File: src/rtl/fib_sched_pkg.sv
// ----------------------------------------------------------------------------
// fib_sched_pkg : shared FSM state type and req_n slice helper for fib_sched
// Rev 1.0
// ----------------------------------------------------------------------------
`default_nettype none

package fib_sched_pkg;

  typedef enum logic [2:0] {
    IDLE   = 3'd0,
    GO     = 3'd1,
    SETTLE = 3'd2,
    WAIT   = 3'd3,
    RESP   = 3'd4
  } state_e;

  localparam int c_SLICE_BITS  = 512;
  localparam int c_SLICE_IDX_W = 9;
  localparam int c_SLICE_MAX_W = 32;

  // Returns bits [idx*width +: width] of a packed vector, zero-extended to 32.
  function automatic logic [31:0] req_n_slice(input logic [c_SLICE_BITS-1:0] packed_n,
                                              input int unsigned idx,
                                              input int unsigned width);
    logic [31:0] r;
    int unsigned pos;
    r = '0;
    for (int unsigned b = 0; b < c_SLICE_MAX_W; b++) begin
      pos = idx * width + b;
      if (b < width && pos < c_SLICE_BITS) r[b[4:0]] = packed_n[pos[c_SLICE_IDX_W-1:0]];
    end
    return r;
  endfunction

endpackage

`default_nettype wire

File: src/rtl/fib_sched_if.sv
// ----------------------------------------------------------------------------
// fib_sched_if : requester-side and core-side signals of the fib scheduler
// Rev 1.0
// ----------------------------------------------------------------------------
`default_nettype none

interface fib_sched_if #(
  parameter int NUM_REQ      = 4,
  parameter int INPUT_WIDTH  = 6,
  parameter int OUTPUT_WIDTH = 16
);
  logic [NUM_REQ-1:0]             req;
  logic [NUM_REQ*INPUT_WIDTH-1:0] req_n;
  logic [NUM_REQ-1:0]             ack;
  logic [NUM_REQ-1:0]             resp_valid;
  logic [OUTPUT_WIDTH-1:0]        resp_result;
  logic                           resp_overflow;
  logic                           resp_error;
  logic                           busy;
  logic                           fib_go;
  logic [INPUT_WIDTH-1:0]         fib_n;
  logic                           fib_done;
  logic [OUTPUT_WIDTH-1:0]        fib_result;
  logic                           fib_overflow;

  modport slave (
    input  req, req_n, fib_done, fib_result, fib_overflow,
    output ack, resp_valid, resp_result, resp_overflow, resp_error, busy, fib_go, fib_n
  );

  modport master (
    output req, req_n, fib_done, fib_result, fib_overflow,
    input  ack, resp_valid, resp_result, resp_overflow, resp_error, busy, fib_go, fib_n
  );
endinterface

`default_nettype wire

File: src/rtl/fib_sched_rr_arbiter.sv
// ----------------------------------------------------------------------------
// rr_arbiter : combinational round-robin pick, first request at/after pointer
// Rev 1.0
// ----------------------------------------------------------------------------
`default_nettype none

module rr_arbiter #(
  parameter int NUM_REQ = 4
) (
  input  logic [NUM_REQ-1:0]                                 req_i,
  input  logic [((NUM_REQ > 1) ? $clog2(NUM_REQ) : 1)-1:0]   ptr_i,
  input  logic                                               enable_i,
  output logic [NUM_REQ-1:0]                                 grant_o,
  output logic [((NUM_REQ > 1) ? $clog2(NUM_REQ) : 1)-1:0]   grant_idx_o,
  output logic                                               any_req_o
);

  localparam int c_IDX_W = (NUM_REQ > 1) ? $clog2(NUM_REQ) : 1;

  logic found;
  int   j;

  always_comb begin
    grant_o     = '0;
    grant_idx_o = '0;
    found       = 1'b0;
    j           = 0;
    for (int k = 0; k < NUM_REQ; k++) begin
      j = (int'(ptr_i) + k) % NUM_REQ;
      if (enable_i && !found && req_i[j[c_IDX_W-1:0]]) begin
        grant_o[j[c_IDX_W-1:0]] = 1'b1;
        grant_idx_o             = j[c_IDX_W-1:0];
        found                   = 1'b1;
      end
    end
  end

  assign any_req_o = |req_i;

endmodule

`default_nettype wire

File: src/rtl/fib_sched.sv
// ----------------------------------------------------------------------------
// fib_sched : round-robin sharing of one Fibonacci core with done watchdog
// Rev 1.0
// ----------------------------------------------------------------------------
`default_nettype none

module fib_sched
  import fib_sched_pkg::*;
#(
  parameter int NUM_REQ        = 4,
  parameter int INPUT_WIDTH    = 6,
  parameter int OUTPUT_WIDTH   = 16,
  parameter int TIMEOUT_CYCLES = 1024
) (
  input  logic        clk,
  input  logic        rst,
  fib_sched_if.slave  bus
);

  localparam int c_IDX_W = (NUM_REQ > 1) ? $clog2(NUM_REQ) : 1;
  localparam int c_CNT_W = $clog2(TIMEOUT_CYCLES);
  localparam logic [c_CNT_W-1:0] c_CNT_LAST = c_CNT_W'(TIMEOUT_CYCLES - 1);
  localparam logic [c_CNT_W-1:0] c_CNT_MAX  = '1;
  localparam logic [c_IDX_W-1:0] c_IDX_LAST = c_IDX_W'(NUM_REQ - 1);

  state_e                  state_q, state_d;
  logic [c_IDX_W-1:0]      owner_q, owner_d;
  logic [c_IDX_W-1:0]      ptr_q, ptr_d;
  logic [c_CNT_W-1:0]      cnt_q, cnt_d;
  logic [NUM_REQ-1:0]      ack_q, ack_d;
  logic [NUM_REQ-1:0]      rv_q, rv_d;
  logic [OUTPUT_WIDTH-1:0] res_q, res_d;
  logic                    ovf_q, ovf_d;
  logic                    err_q, err_d;
  logic                    go_q, go_d;
  logic [INPUT_WIDTH-1:0]  n_q, n_d;

  logic [NUM_REQ-1:0]      win_grant;
  logic [c_IDX_W-1:0]      win_idx;
  logic                    any_req;

  rr_arbiter #(.NUM_REQ(NUM_REQ)) u_arb (
    .req_i       (bus.req),
    .ptr_i       (ptr_q),
    .enable_i    (state_q == IDLE),
    .grant_o     (win_grant),
    .grant_idx_o (win_idx),
    .any_req_o   (any_req)
  );

  always_ff @(posedge clk) begin
    if (rst) begin
      state_q <= IDLE;
      owner_q <= '0;
      ptr_q   <= '0;
      cnt_q   <= '0;
      ack_q   <= '0;
      rv_q    <= '0;
      res_q   <= '0;
      ovf_q   <= 1'b0;
      err_q   <= 1'b0;
      go_q    <= 1'b0;
      n_q     <= '0;
    end else begin
      state_q <= state_d;
      owner_q <= owner_d;
      ptr_q   <= ptr_d;
      cnt_q   <= cnt_d;
      ack_q   <= ack_d;
      rv_q    <= rv_d;
      res_q   <= res_d;
      ovf_q   <= ovf_d;
      err_q   <= err_d;
      go_q    <= go_d;
      n_q     <= n_d;
    end
  end

  always_comb begin
    state_d = state_q;
    owner_d = owner_q;
    ptr_d   = ptr_q;
    cnt_d   = cnt_q;
    ack_d   = '0;
    rv_d    = '0;
    res_d   = res_q;
    ovf_d   = ovf_q;
    err_d   = err_q;
    go_d    = 1'b0;
    n_d     = n_q;
    case (state_q)
      IDLE: begin
        if (any_req) begin
          owner_d = win_idx;
          n_d     = INPUT_WIDTH'(req_n_slice(c_SLICE_BITS'(bus.req_n), 32'(win_idx), INPUT_WIDTH));
          ack_d   = win_grant;
          state_d = GO;
        end
      end
      GO: begin
        go_d    = 1'b1;
        state_d = SETTLE;
      end
      // done may still be high from the previous job until the core sees go
      SETTLE: begin
        cnt_d   = '0;
        state_d = WAIT;
      end
      WAIT: begin
        if (cnt_q != c_CNT_MAX) cnt_d = cnt_q + 1'b1;
        if (bus.fib_done) begin
          res_d   = bus.fib_result;
          ovf_d   = bus.fib_overflow;
          err_d   = 1'b0;
          rv_d    = NUM_REQ'(1) << owner_q;
          state_d = RESP;
        end else if (cnt_q == c_CNT_LAST) begin
          res_d   = '0;
          ovf_d   = 1'b0;
          err_d   = 1'b1;
          rv_d    = NUM_REQ'(1) << owner_q;
          state_d = RESP;
        end
      end
      RESP: begin
        ptr_d   = (owner_q == c_IDX_LAST) ? '0 : owner_q + 1'b1;
        state_d = IDLE;
      end
      default: state_d = IDLE;
    endcase
  end

  assign bus.ack           = ack_q;
  assign bus.resp_valid    = rv_q;
  assign bus.resp_result   = res_q;
  assign bus.resp_overflow = ovf_q;
  assign bus.resp_error    = err_q;
  assign bus.busy          = (state_q != IDLE);
  assign bus.fib_go        = go_q;
  assign bus.fib_n         = n_q;

endmodule

`default_nettype wire

File: src/flat_wrapper.sv
// flat-port wrapper written by rule: the top's interface ports become plain ports
module fib_sched_flat import fib_sched_pkg::*;
#(
  parameter int NUM_REQ        = 4,
  parameter int INPUT_WIDTH    = 6,
  parameter int OUTPUT_WIDTH   = 16,
  parameter int TIMEOUT_CYCLES = 1024
)
  (clk, rst, bus_req, bus_req_n, bus_fib_done, bus_fib_result, bus_fib_overflow, bus_ack, bus_resp_valid, bus_resp_result, bus_resp_overflow, bus_resp_error, bus_busy, bus_fib_go, bus_fib_n);
  fib_sched_if #(.NUM_REQ(NUM_REQ), .INPUT_WIDTH(INPUT_WIDTH), .OUTPUT_WIDTH(OUTPUT_WIDTH)) bus_i ();
  input  logic clk;
  input  logic rst;
  input wire logic [$bits(bus_i.req)-1:0] bus_req;
  input wire logic [$bits(bus_i.req_n)-1:0] bus_req_n;
  input wire logic [$bits(bus_i.fib_done)-1:0] bus_fib_done;
  input wire logic [$bits(bus_i.fib_result)-1:0] bus_fib_result;
  input wire logic [$bits(bus_i.fib_overflow)-1:0] bus_fib_overflow;
  output wire logic [$bits(bus_i.ack)-1:0] bus_ack;
  output wire logic [$bits(bus_i.resp_valid)-1:0] bus_resp_valid;
  output wire logic [$bits(bus_i.resp_result)-1:0] bus_resp_result;
  output wire logic [$bits(bus_i.resp_overflow)-1:0] bus_resp_overflow;
  output wire logic [$bits(bus_i.resp_error)-1:0] bus_resp_error;
  output wire logic [$bits(bus_i.busy)-1:0] bus_busy;
  output wire logic [$bits(bus_i.fib_go)-1:0] bus_fib_go;
  output wire logic [$bits(bus_i.fib_n)-1:0] bus_fib_n;
  assign bus_i.req = bus_req;
  assign bus_i.req_n = bus_req_n;
  assign bus_i.fib_done = bus_fib_done;
  assign bus_i.fib_result = bus_fib_result;
  assign bus_i.fib_overflow = bus_fib_overflow;
  assign bus_ack = bus_i.ack;
  assign bus_resp_valid = bus_i.resp_valid;
  assign bus_resp_result = bus_i.resp_result;
  assign bus_resp_overflow = bus_i.resp_overflow;
  assign bus_resp_error = bus_i.resp_error;
  assign bus_busy = bus_i.busy;
  assign bus_fib_go = bus_i.fib_go;
  assign bus_fib_n = bus_i.fib_n;
  fib_sched #(.NUM_REQ(NUM_REQ), .INPUT_WIDTH(INPUT_WIDTH), .OUTPUT_WIDTH(OUTPUT_WIDTH), .TIMEOUT_CYCLES(TIMEOUT_CYCLES)) u_core (.clk(clk), .rst(rst), .bus(bus_i));
endmodule
File: config.mk
export PLATFORM = ihp-sg13g2
export DESIGN_NAME = fib_sched_flat
export DESIGN_NICKNAME = d
export VERILOG_FILES = /design/src/rtl/fib_sched_pkg.sv /design/src/rtl/fib_sched_if.sv /design/src/rtl/fib_sched_rr_arbiter.sv /design/src/rtl/fib_sched.sv /design/src/flat_wrapper.sv
export SDC_FILE = /design/constraint.sdc
export NUM_CORES = 1
export LEC_CHECK = 0
export BUFFER_PORTS_ARGS = -buffer_cell sg13g2_buf_2
export CORE_ASPECT_RATIO = 2
export CORE_MARGIN = 17
export CORE_UTILIZATION = 30
export DETAILED_ROUTE_END_ITERATION = 10
export PLACE_DENSITY = 0.52
export SLEW_MARGIN = 10
export SYNTH_ARGS = -nofsm -noshare
export SYNTH_HDL_FRONTEND = slang
export SYNTH_SLANG_ARGS = --single-unit
File: constraint.sdc
create_clock -name clk -period 1.52 [get_ports clk]
set_input_delay 0.304 -clock clk [delete_from_list [all_inputs] [get_ports clk]]
set_output_delay 0.304 -clock clk [all_outputs]
set_load 0.005 [all_outputs]
==> results.cfg, run 1 <==
[worst_setup_path]
critPathMaxFanout = 8
r2r-start = u_core.state_q[0]$_SDFFE_PP0P_
cp.required_ps = 1560
r2r_slack_ps = 150
cp_cell_sequence = nor3_2 -> o21ai_1 -> or3_2 -> mux2_1 -> a22oi_1 -> a221oi_1
criticalPathCategory = reg2reg
critPathCaptureType = flop
cp_slowest_cell = or3_2
cp_slowest_stage_delay_ps = 290
r2r_cells = 6
r2r_end = u_core.bus.fib_n[4]$_SDFFE_PP0P_
arrival_ps = 1410
worstSetupStartpointType = flop
startpoint = u_core.state_q[0]$_SDFFE_PP0P_

[layout]
fin_nets = 474
synthToLayoutAreaGrowth_pct = 30.0
final_cell_mix = 82 x buf_2, 50 x dfrbpq_1, 50 x tiehi
layout.cells.non_filler = 430
fillCellCount = 966
final_common_cell = buf_2
diodes = 0
drive_above_1_share_pct = 23.7

[place]
gp_congestion = 0.527
dp.cells = 414
dpl.hpwl_um = 8250
io_buffers = 81
dpl_worst_slack_ps = 9.49

[timing]
tightest_slew_ps = 291
setup_viol = 0
setup_ws_ps = 152
relSlewSlack_pct = 88.4
setup-tns-final_ps = 0
holdWs_ps = 297
rsz0062_at_grt = no
fin_crit_sh_pct = 90.0
hold_violations = 0
finClkSkew_ps = 3.75
max_freq_mhz = 731
drv_fanout = 0
maxSlewViolCount = 0
fin_crit_ps = 1370

[die]
io_pins = 82
die_area_mm2 = 0.0255
fp.dieH_um = 209
coreArea_mm2 = 0.0149
fp.dieW_um = 122
nWellTaps = 0
floorplan.initialDensity_pct = 31.1
num_rows = 45

[synthesis]
synth_area_mm2 = 0.00462
ys_types = 33
ys_ff_latch = 50
yosys_warnings = 1
synth-seq-area-share_pct = 53.1
avgSynthCellArea_um2 = 16.8
syn_inst = 275

[min_path]
holdPathStages = 2
whs_endpoint = u_core.bus.resp_result[11]$_SDFFE_PP0P_
hold_class = reg2reg
min-delay-start = u_core.bus.resp_result[11]$_SDFFE_PP0P_

[clock_tree]
ctsResizeCount = 0
cts_root_buf = buf_8
clk_path_buf_depth = 2
cts_tree = done
clk_pin_slew_worst_paths_ps = 30
htree_levels = 3
clock_sinks = 50
clk_latency_ps = 180
cts_made_buffers = 9

[global_route]
grt_usage_pct = 5.62
grt_pass1_vias = 2381
grt_pass1_wl_um = 15500
antenna_found_initial = 0
grt_max_degree = 9
gr-total-overflow = 0

[drt]
drt_wl_total_um = 10000
drc = 0
wl_per_cell_um = 23.3
avgViaCountPerCell = 5.36
drtAntennaViolNets = 0
drt_iter0_drc = 173
vias = 2304
drt_first_pass_iters = 4

[power]
p_leak_nw = 575
total_power_w = 0.00292
vdd_ir_drop_max_mv = 4.10
p_per_area_mw_per_mm2 = 486

[run_status]
run_status = finished clean

[run]
drv_cap = 0
worst max path at each step:
| stage | to | cells past startpoint |
|---|---|---|
| finish | u_core.bus.fib_n[4]$_SDFFE_PP0P_ | 6 |
| global route | u_core.bus.fib_n[4]$_SDFFE_PP0P_ | 6 |
| CTS | u_core.bus.fib_n[0]$_SDFFE_PP0P_ | 6 |
| detailed placement | u_core.bus.fib_n[5]$_SDFFE_PP0P_ | 8 |
| global placement | u_core.bus.fib_n[5]$_SDFFE_PP0P_ | 8 |
| floorplan | u_core.bus.fib_n[0]$_SDFFE_PP0P_ | 7 |
what timing repair did:
item / CTS / global route
endpoints found under the setup margin: 0 / 3
setup buffers: 0 / 1
hold buffers: 0 / 0
cell type report:
class | count | area [um2] | share of cell area, %
Sequential cell | 50 | 2450 | 40.8
Inverter | 31 | 169 | 2.81
Clock inverter | 6 | 32.7 | 0.544
Clock buffer | 9 | 212 | 3.54
Multi-Input combinational cell | 181 | 1840 | 30.7
Timing Repair Buffer | 103 | 929 | 15.5
Tie cell | 50 | 363 | 6.05
kinds of logic (layout without fill, tap and decap cells):
group           after synthesis  after routing  share of synthesized area (%)
simple gates                101            101                           20.1
flops                        50             50                           53.1
xor+xnor                      2              2                          0.629
buf+inv                      43            149                           6.84
mux                           9              9                           3.58
compound gates               69             69                           15.7
other cells                   1             50                          0.157
Yosys cell counts (all sizes together):
cell    number  area (um2)
or3          3        39.9
a21oi       19         172
nand3        6        54.4
mux2         9         165
nor4         6        65.3
buf         12         147
a21o         5        63.5
and4         1        14.5
nand2       12        87.1
inv         31         169
nand3b       1        12.7
or2          4        36.3
a22oi       23         250
o21ai       15         136
tiehi        1        7.26
xnor2        2        29.0
nor2        30         225
nor2b        6        54.4
and3         2        25.4
nand4        2        21.8
nor3        11         129
and2         7        63.5
nand2b      10        96.2
a221oi       7         102
dfrbpq      50        2450
state kept, by name, indices dropped and copies added (netlist names):
signal / count
u_core.bus.ack: 4
u_core.bus.fib_go: 1
u_core.bus.fib_n: 6
u_core.bus.resp_error: 1
u_core.bus.resp_overflow: 1
u_core.bus.resp_result: 16
u_core.bus.resp_valid: 4
u_core.cnt_q: 10
u_core.owner_q: 2
u_core.ptr_q: 2
u_core.state_q: 3
worst max-delay path: cells and delay by family (launching register included):
| family | cells | cell delay [ps] |
|---|---|---|
| and+or+nand+nor | 2 | 500 |
| DFF | 1 | 250 |
| AOI/OAI and AO/OA | 3 | 310 |
| muxes | 1 | 160 |
through the flow:
step,util (%),cell area (um2)
6_report,40.4,6000
5_1_grt,40.4,6000
4_1_cts,40.2,5970
3_5_place_dp,38.6,5730
3_3_place_gp,38.6,5730
2_1_floorplan,-,4970
metal layers:
layer / GRT usage (%) / vias to the layer above / wire length, um
Metal1: - / 1250 / -
Metal2: 15.2 / 1027 / 5850
Metal5: 0 / - / 0
Metal4: 0.0521 / 0 / 215
Metal3: 7.82 / 27 / 3970
report_power, final:
part           internal (W)  switching (W)
combinational      0.000130       0.000150
clock              0.000447       0.000326
sequential          0.00184      0.0000218
total               0.00242       0.000499
No activity file was read; power rests on OpenSTA's default activity.
==> inputs of run 2 (changes only) <==
- PLACE_DENSITY: 0.52 -> 0.59
- clock period: 1.52 -> 1.5 ns (I/O delays scaled with it)
==> results.cfg, run 2 (same netlist as run 1, synthesis figures left out) <==
[clock_tree]
cts_made_buffers = 9
cts_root_buf = buf_8
clk_pin_slew_worst_paths_ps = 30
ctsResizeCount = 0
clk_path_buf_depth = 2
cts_setup_buffers = 0
cts_tree = done
htree_levels = 3
clk_latency_ps = 180
hold_buffers = 0
clock_sinks = 50

[die]
fp.dieW_um = 122
die_area_mm2 = 0.0255
coreArea_mm2 = 0.0149
nWellTaps = 0
io_pins = 82
floorplan.initialDensity_pct = 31.1
fp.dieH_um = 209
num_rows = 45

[worst_setup_path]
critPathMaxFanout = 5
cp_slowest_stage_delay_ps = 240
worstSetupStartpointType = flop
crit_family = simple AND/OR/NAND/NOR gates
criticalPathCategory = reg2reg
cp_cell_sequence = nor3_2 -> o21ai_1 -> nor3_2 -> mux2_2 -> a221oi_1 -> nand2b_1
cp.required_ps = 1560
arrival_ps = 1390
critPathCaptureType = flop
path_buf_inv = 0
cpMostUsedCell = nor3_2
cp_slowest_cell = nor3_2

[layout]
largest_reg_flops = 16
fin_nets = 473
multiInputGateArea_mm2 = 0.00184
final_common_cell = buf_2
seq_area_mm2 = 0.00245
fillCellCount = 969
final_cell_mix = 83 x buf_2, 50 x dfrbpq_1, 50 x tiehi
diodes = 0
drive_above_1_share_pct = 23.8
synthToLayoutAreaGrowth_pct = 29.5

[global_route]
grt_pass1_vias = 2355
grt_max_degree = 9
grt_pass1_wl_um = 15000
grt_usage_pct = 5.31
antenna_found_initial = 0
gr-total-overflow = 0

[timing]
maxSlewViolCount = 0
fin_crit_ps = 1330
relSlewSlack_pct = 90.3
fin_crit_sh_pct = 88.7
holdWs_ps = 287
finClkSkew_ps = 3.01
drv_fanout = 0
tightest_slew_ps = 243
setup_viol = 0
setup_ws_ps = 170
setup-tns-final_ps = 0
rsz0062_at_grt = no
max_freq_mhz = 752
hold_violations = 0

[drt]
wl_per_cell_um = 22.4
avgViaCountPerCell = 5.32
drt_first_pass_iters = 4
drt_wl_total_um = 9610
drtAntennaViolNets = 0
vias = 2284
drc = 0
drt_iter0_drc = 145

[run]
drv_cap = 0

[place]
dpl_worst_slack_ps = 69.2
io_buffers = 81
gp_congestion = 0.514
dpl.hpwl_um = 7940

[power]
p_leak_nw = 573
p_per_area_mw_per_mm2 = 493
vdd_ir_drop_max_mv = 4.38

[min_path]
hold_class = reg2reg

[run_status]
run_status = finished clean
[run 2: cell types whose count changed in the layout (fill, tap and decap cells not counted), sizes merged]
cell	before	now
buf	112	111
[run 2: final timing paths]
check                                   start                               end  slack (ps)  depth (start not counted)
max            u_core.state_q[0]$_SDFFE_PP0P_  u_core.bus.fib_n[0]$_SDFFE_PP0P_         170                          6
min          u_core.bus.fib_n[1]$_SDFFE_PP0P_  u_core.bus.fib_n[1]$_SDFFE_PP0P_         290                          2
max reg2reg    u_core.state_q[0]$_SDFFE_PP0P_  u_core.bus.fib_n[0]$_SDFFE_PP0P_         170                          6
min reg2reg  u_core.bus.fib_n[1]$_SDFFE_PP0P_  u_core.bus.fib_n[1]$_SDFFE_PP0P_         290                          2
[run 2: tightest hold or removal path: cells and delay by family (launching register included)]
family / cells / cell delay [ps]
simple gates: 1 / 40
flops: 1 / 170
compound gates: 1 / 40
[run 2: layout make-up]
cell class                 instances  share of cell area, %
clock buffer                       9                   3.55
clock inverter                     6                  0.546
inverter                          31                   2.82
multi-input combinational        181                   30.8
sequential                        50                   41.0
tie                               50                   6.07
timing repair buffer             102                   15.2
[run 2: per-layer routing]
layer	vias up	track usage (%)	wire [um]
Metal3	41	7.56	3880
Metal1	1250	-	-
Metal4	0	0.191	298
Metal5	-	0	0
Metal2	993	14.0	5430
[run 2: power by group]
part	total (W)	internal [W]	switching (W)
registers	0.00188	0.00187	0.0000175
clock network	0.000783	0.000453	0.000329
logic	0.000282	0.000130	0.000152
[run 2: per-stage QoR]
step | instances | total power [W] | utilization [%] | area, um2
2_1_floorplan | 324 | 0.00206 | - | 4970
3_3_place_gp | 414 | 0.00218 | 38.6 | 5730
3_5_place_dp | 414 | 0.00218 | 38.6 | 5730
4_1_cts | 429 | 0.00298 | 40.2 | 5980
5_1_grt | 429 | 0.00307 | 40.2 | 5980
6_report | 429 | 0.00295 | 40.2 | 5980
==> inputs of run 3 (changes only) <==
- clock period: 1.5 -> 1.7 ns (I/O delays scaled with it)
==> results.cfg, run 3 (same netlist as run 1, synthesis figures left out) <==
[run_status]
run_status = finished clean

[drt]
drtAntennaViolNets = 0
wl_metal2_um = 5370
drt_first_pass_iters = 4
wl_metal4_um = 187
dr_wl_metal3_um = 3910
drt_wl_total_um = 9460
drc = 0
avgViaCountPerCell = 5.31
wl_per_cell_um = 22.4
vias = 2239
drt_iter0_drc = 160

[die]
coreArea_mm2 = 0.0149
num_rows = 45
nWellTaps = 0
fp.dieW_um = 122
die_area_mm2 = 0.0255
fp.dieH_um = 209
floorplan.initialDensity_pct = 31.1
io_pins = 82

[global_route]
grt_pass1_wl_um = 14900
antenna_found_initial = 0
gr-total-overflow = 0
grt_max_degree = 9
grt_usage_pct = 5.24
grt_pass1_vias = 2360

[layout]
largest_reg_flops = 16
fin_area_mm2 = 0.00591
drive_above_1_share_pct = 23.7
fin_nets = 466
final_common_cell = buf_2
final_cell_mix = 81 x buf_2, 50 x dfrbpq_1, 50 x tiehi
diodes = 0
synthToLayoutAreaGrowth_pct = 28.1

[clock_tree]
clk_latency_ps = 180
htree_levels = 3
clk_path_buf_depth = 2
clk_pin_slew_worst_paths_ps = 30
cts_made_buffers = 9
clock_sinks = 50
ctsResizeCount = 0
cts_tree = done
cts_setup_buffers = 0
cts_root_buf = buf_8
hold_buffers = 0

[power]
p_per_area_mw_per_mm2 = 439
netSwitchingFraction_pct = 16.9
total_power_w = 0.00259
vdd_ir_drop_max_mv = 2.83
seq_power_share_pct = 64.2
internal_power_w = 0.00216
pwr-share-comb_pct = 9.1
p_leak_nw = 580
power_switching_w = 0.000439
clkPwrFrac_pct = 26.7

[min_path]
min-delay-start = u_core.bus.fib_n[1]$_SDFFE_PP0P_
hold_class = reg2reg
holdPathStages = 2

[timing]
fin_crit_sh_pct = 85.8
max_freq_mhz = 685
drv_fanout = 0
maxSlewViolCount = 0
setup-tns-final_ps = 0
rsz0062_at_grt = no
hold_violations = 0
finClkSkew_ps = 4.54
fin_crit_ps = 1460
setup_viol = 0
relSlewSlack_pct = 87.8
tightest_slew_ps = 306

[place]
io_buffers = 81
placed_cell_area_mm2 = 0.00567
dpl.hpwl_um = 7720
gp_congestion = 0.511

[worst_setup_path]
cp_slowest_stage_delay_ps = 240
critPathCaptureType = flop
cpMostUsedCell = nor3_2
critical_path_depth = 8
cp.required_ps = 1750
cp_cell_sequence = nor3_2 -> buf_1 -> inv_1 -> nor3_2 -> buf_4 -> mux2_1 -> nor3_1 -> nor4_1
startpoint = u_core.state_q[1]$_SDFFE_PP0P_
critPathMaxFanout = 8
cp_slowest_cell = dfrbpq_1
arrival_ps = 1510
crit_family = simple AND/OR/NAND/NOR gates
path_buf_inv = 3
criticalPathCategory = reg2reg
worstSetupStartpointType = flop
r2r-start = u_core.state_q[1]$_SDFFE_PP0P_
r2r_cells = 8

[run]
drv_cap = 0
## run 3: power by group through the flow
stage                     combinational (W)  sequential, W  clock [W]
after floorplan                    0.000140        0.00168          0
after global placement             0.000234        0.00168          0
after detailed placement           0.000236        0.00168          0
after CTS                          0.000237        0.00167   0.000717
after global routing               0.000264        0.00167   0.000749
final                              0.000235        0.00167   0.000693
## run 3: metrics by stage
stage / util, % / hold WS, ps / instances / worst slack, ps
5_1_grt: 39.8 / 314 / 422 / 122
2_1_floorplan: - / 266 / 324 / 444
3_5_place_dp: 38.1 / 285 / 407 / 186
6_report: 39.8 / 289 / 422 / 241
4_1_cts: 39.8 / 294 / 422 / 229
3_3_place_gp: 38.1 / 280 / 407 / 209
## run 3: worst paths after layout
check / endpoint / slack (ps)
max: u_core.bus.fib_n[2]$_SDFFE_PP0P_ / 240
max reg2reg: u_core.bus.fib_n[2]$_SDFFE_PP0P_ / 240
min reg2reg: u_core.bus.fib_n[1]$_SDFFE_PP0P_ / 290
min: u_core.bus.fib_n[1]$_SDFFE_PP0P_ / 290
## run 3: area by class of cell
cell class              count  area (um2)
tie cells                  50         363
flip-flops and latches     50        2450
repair buffers             95         844
multi-input cells         181        1840
inverters                  31         169
clock inverters             6        32.7
fillers                   966        8950
clock buffers               9         212
## run 3: worst reg2reg max path: cells and delay by family (launching register included)
kind / cells / stage delay, ps
simple gates: 4 / 510
buf+inv: 3 / 420
mux: 1 / 170
flops: 1 / 240
## run 3: routing by layer
metal | GRT usage (%) | share of wire [%] | up-vias
Metal1 | - | - | 1239
Metal2 | 13.7 | 57 | 972
Metal3 | 7.71 | 41 | 28
Metal4 | 0.0695 | 2.0 | 0
Metal5 | 0 | 0 | -
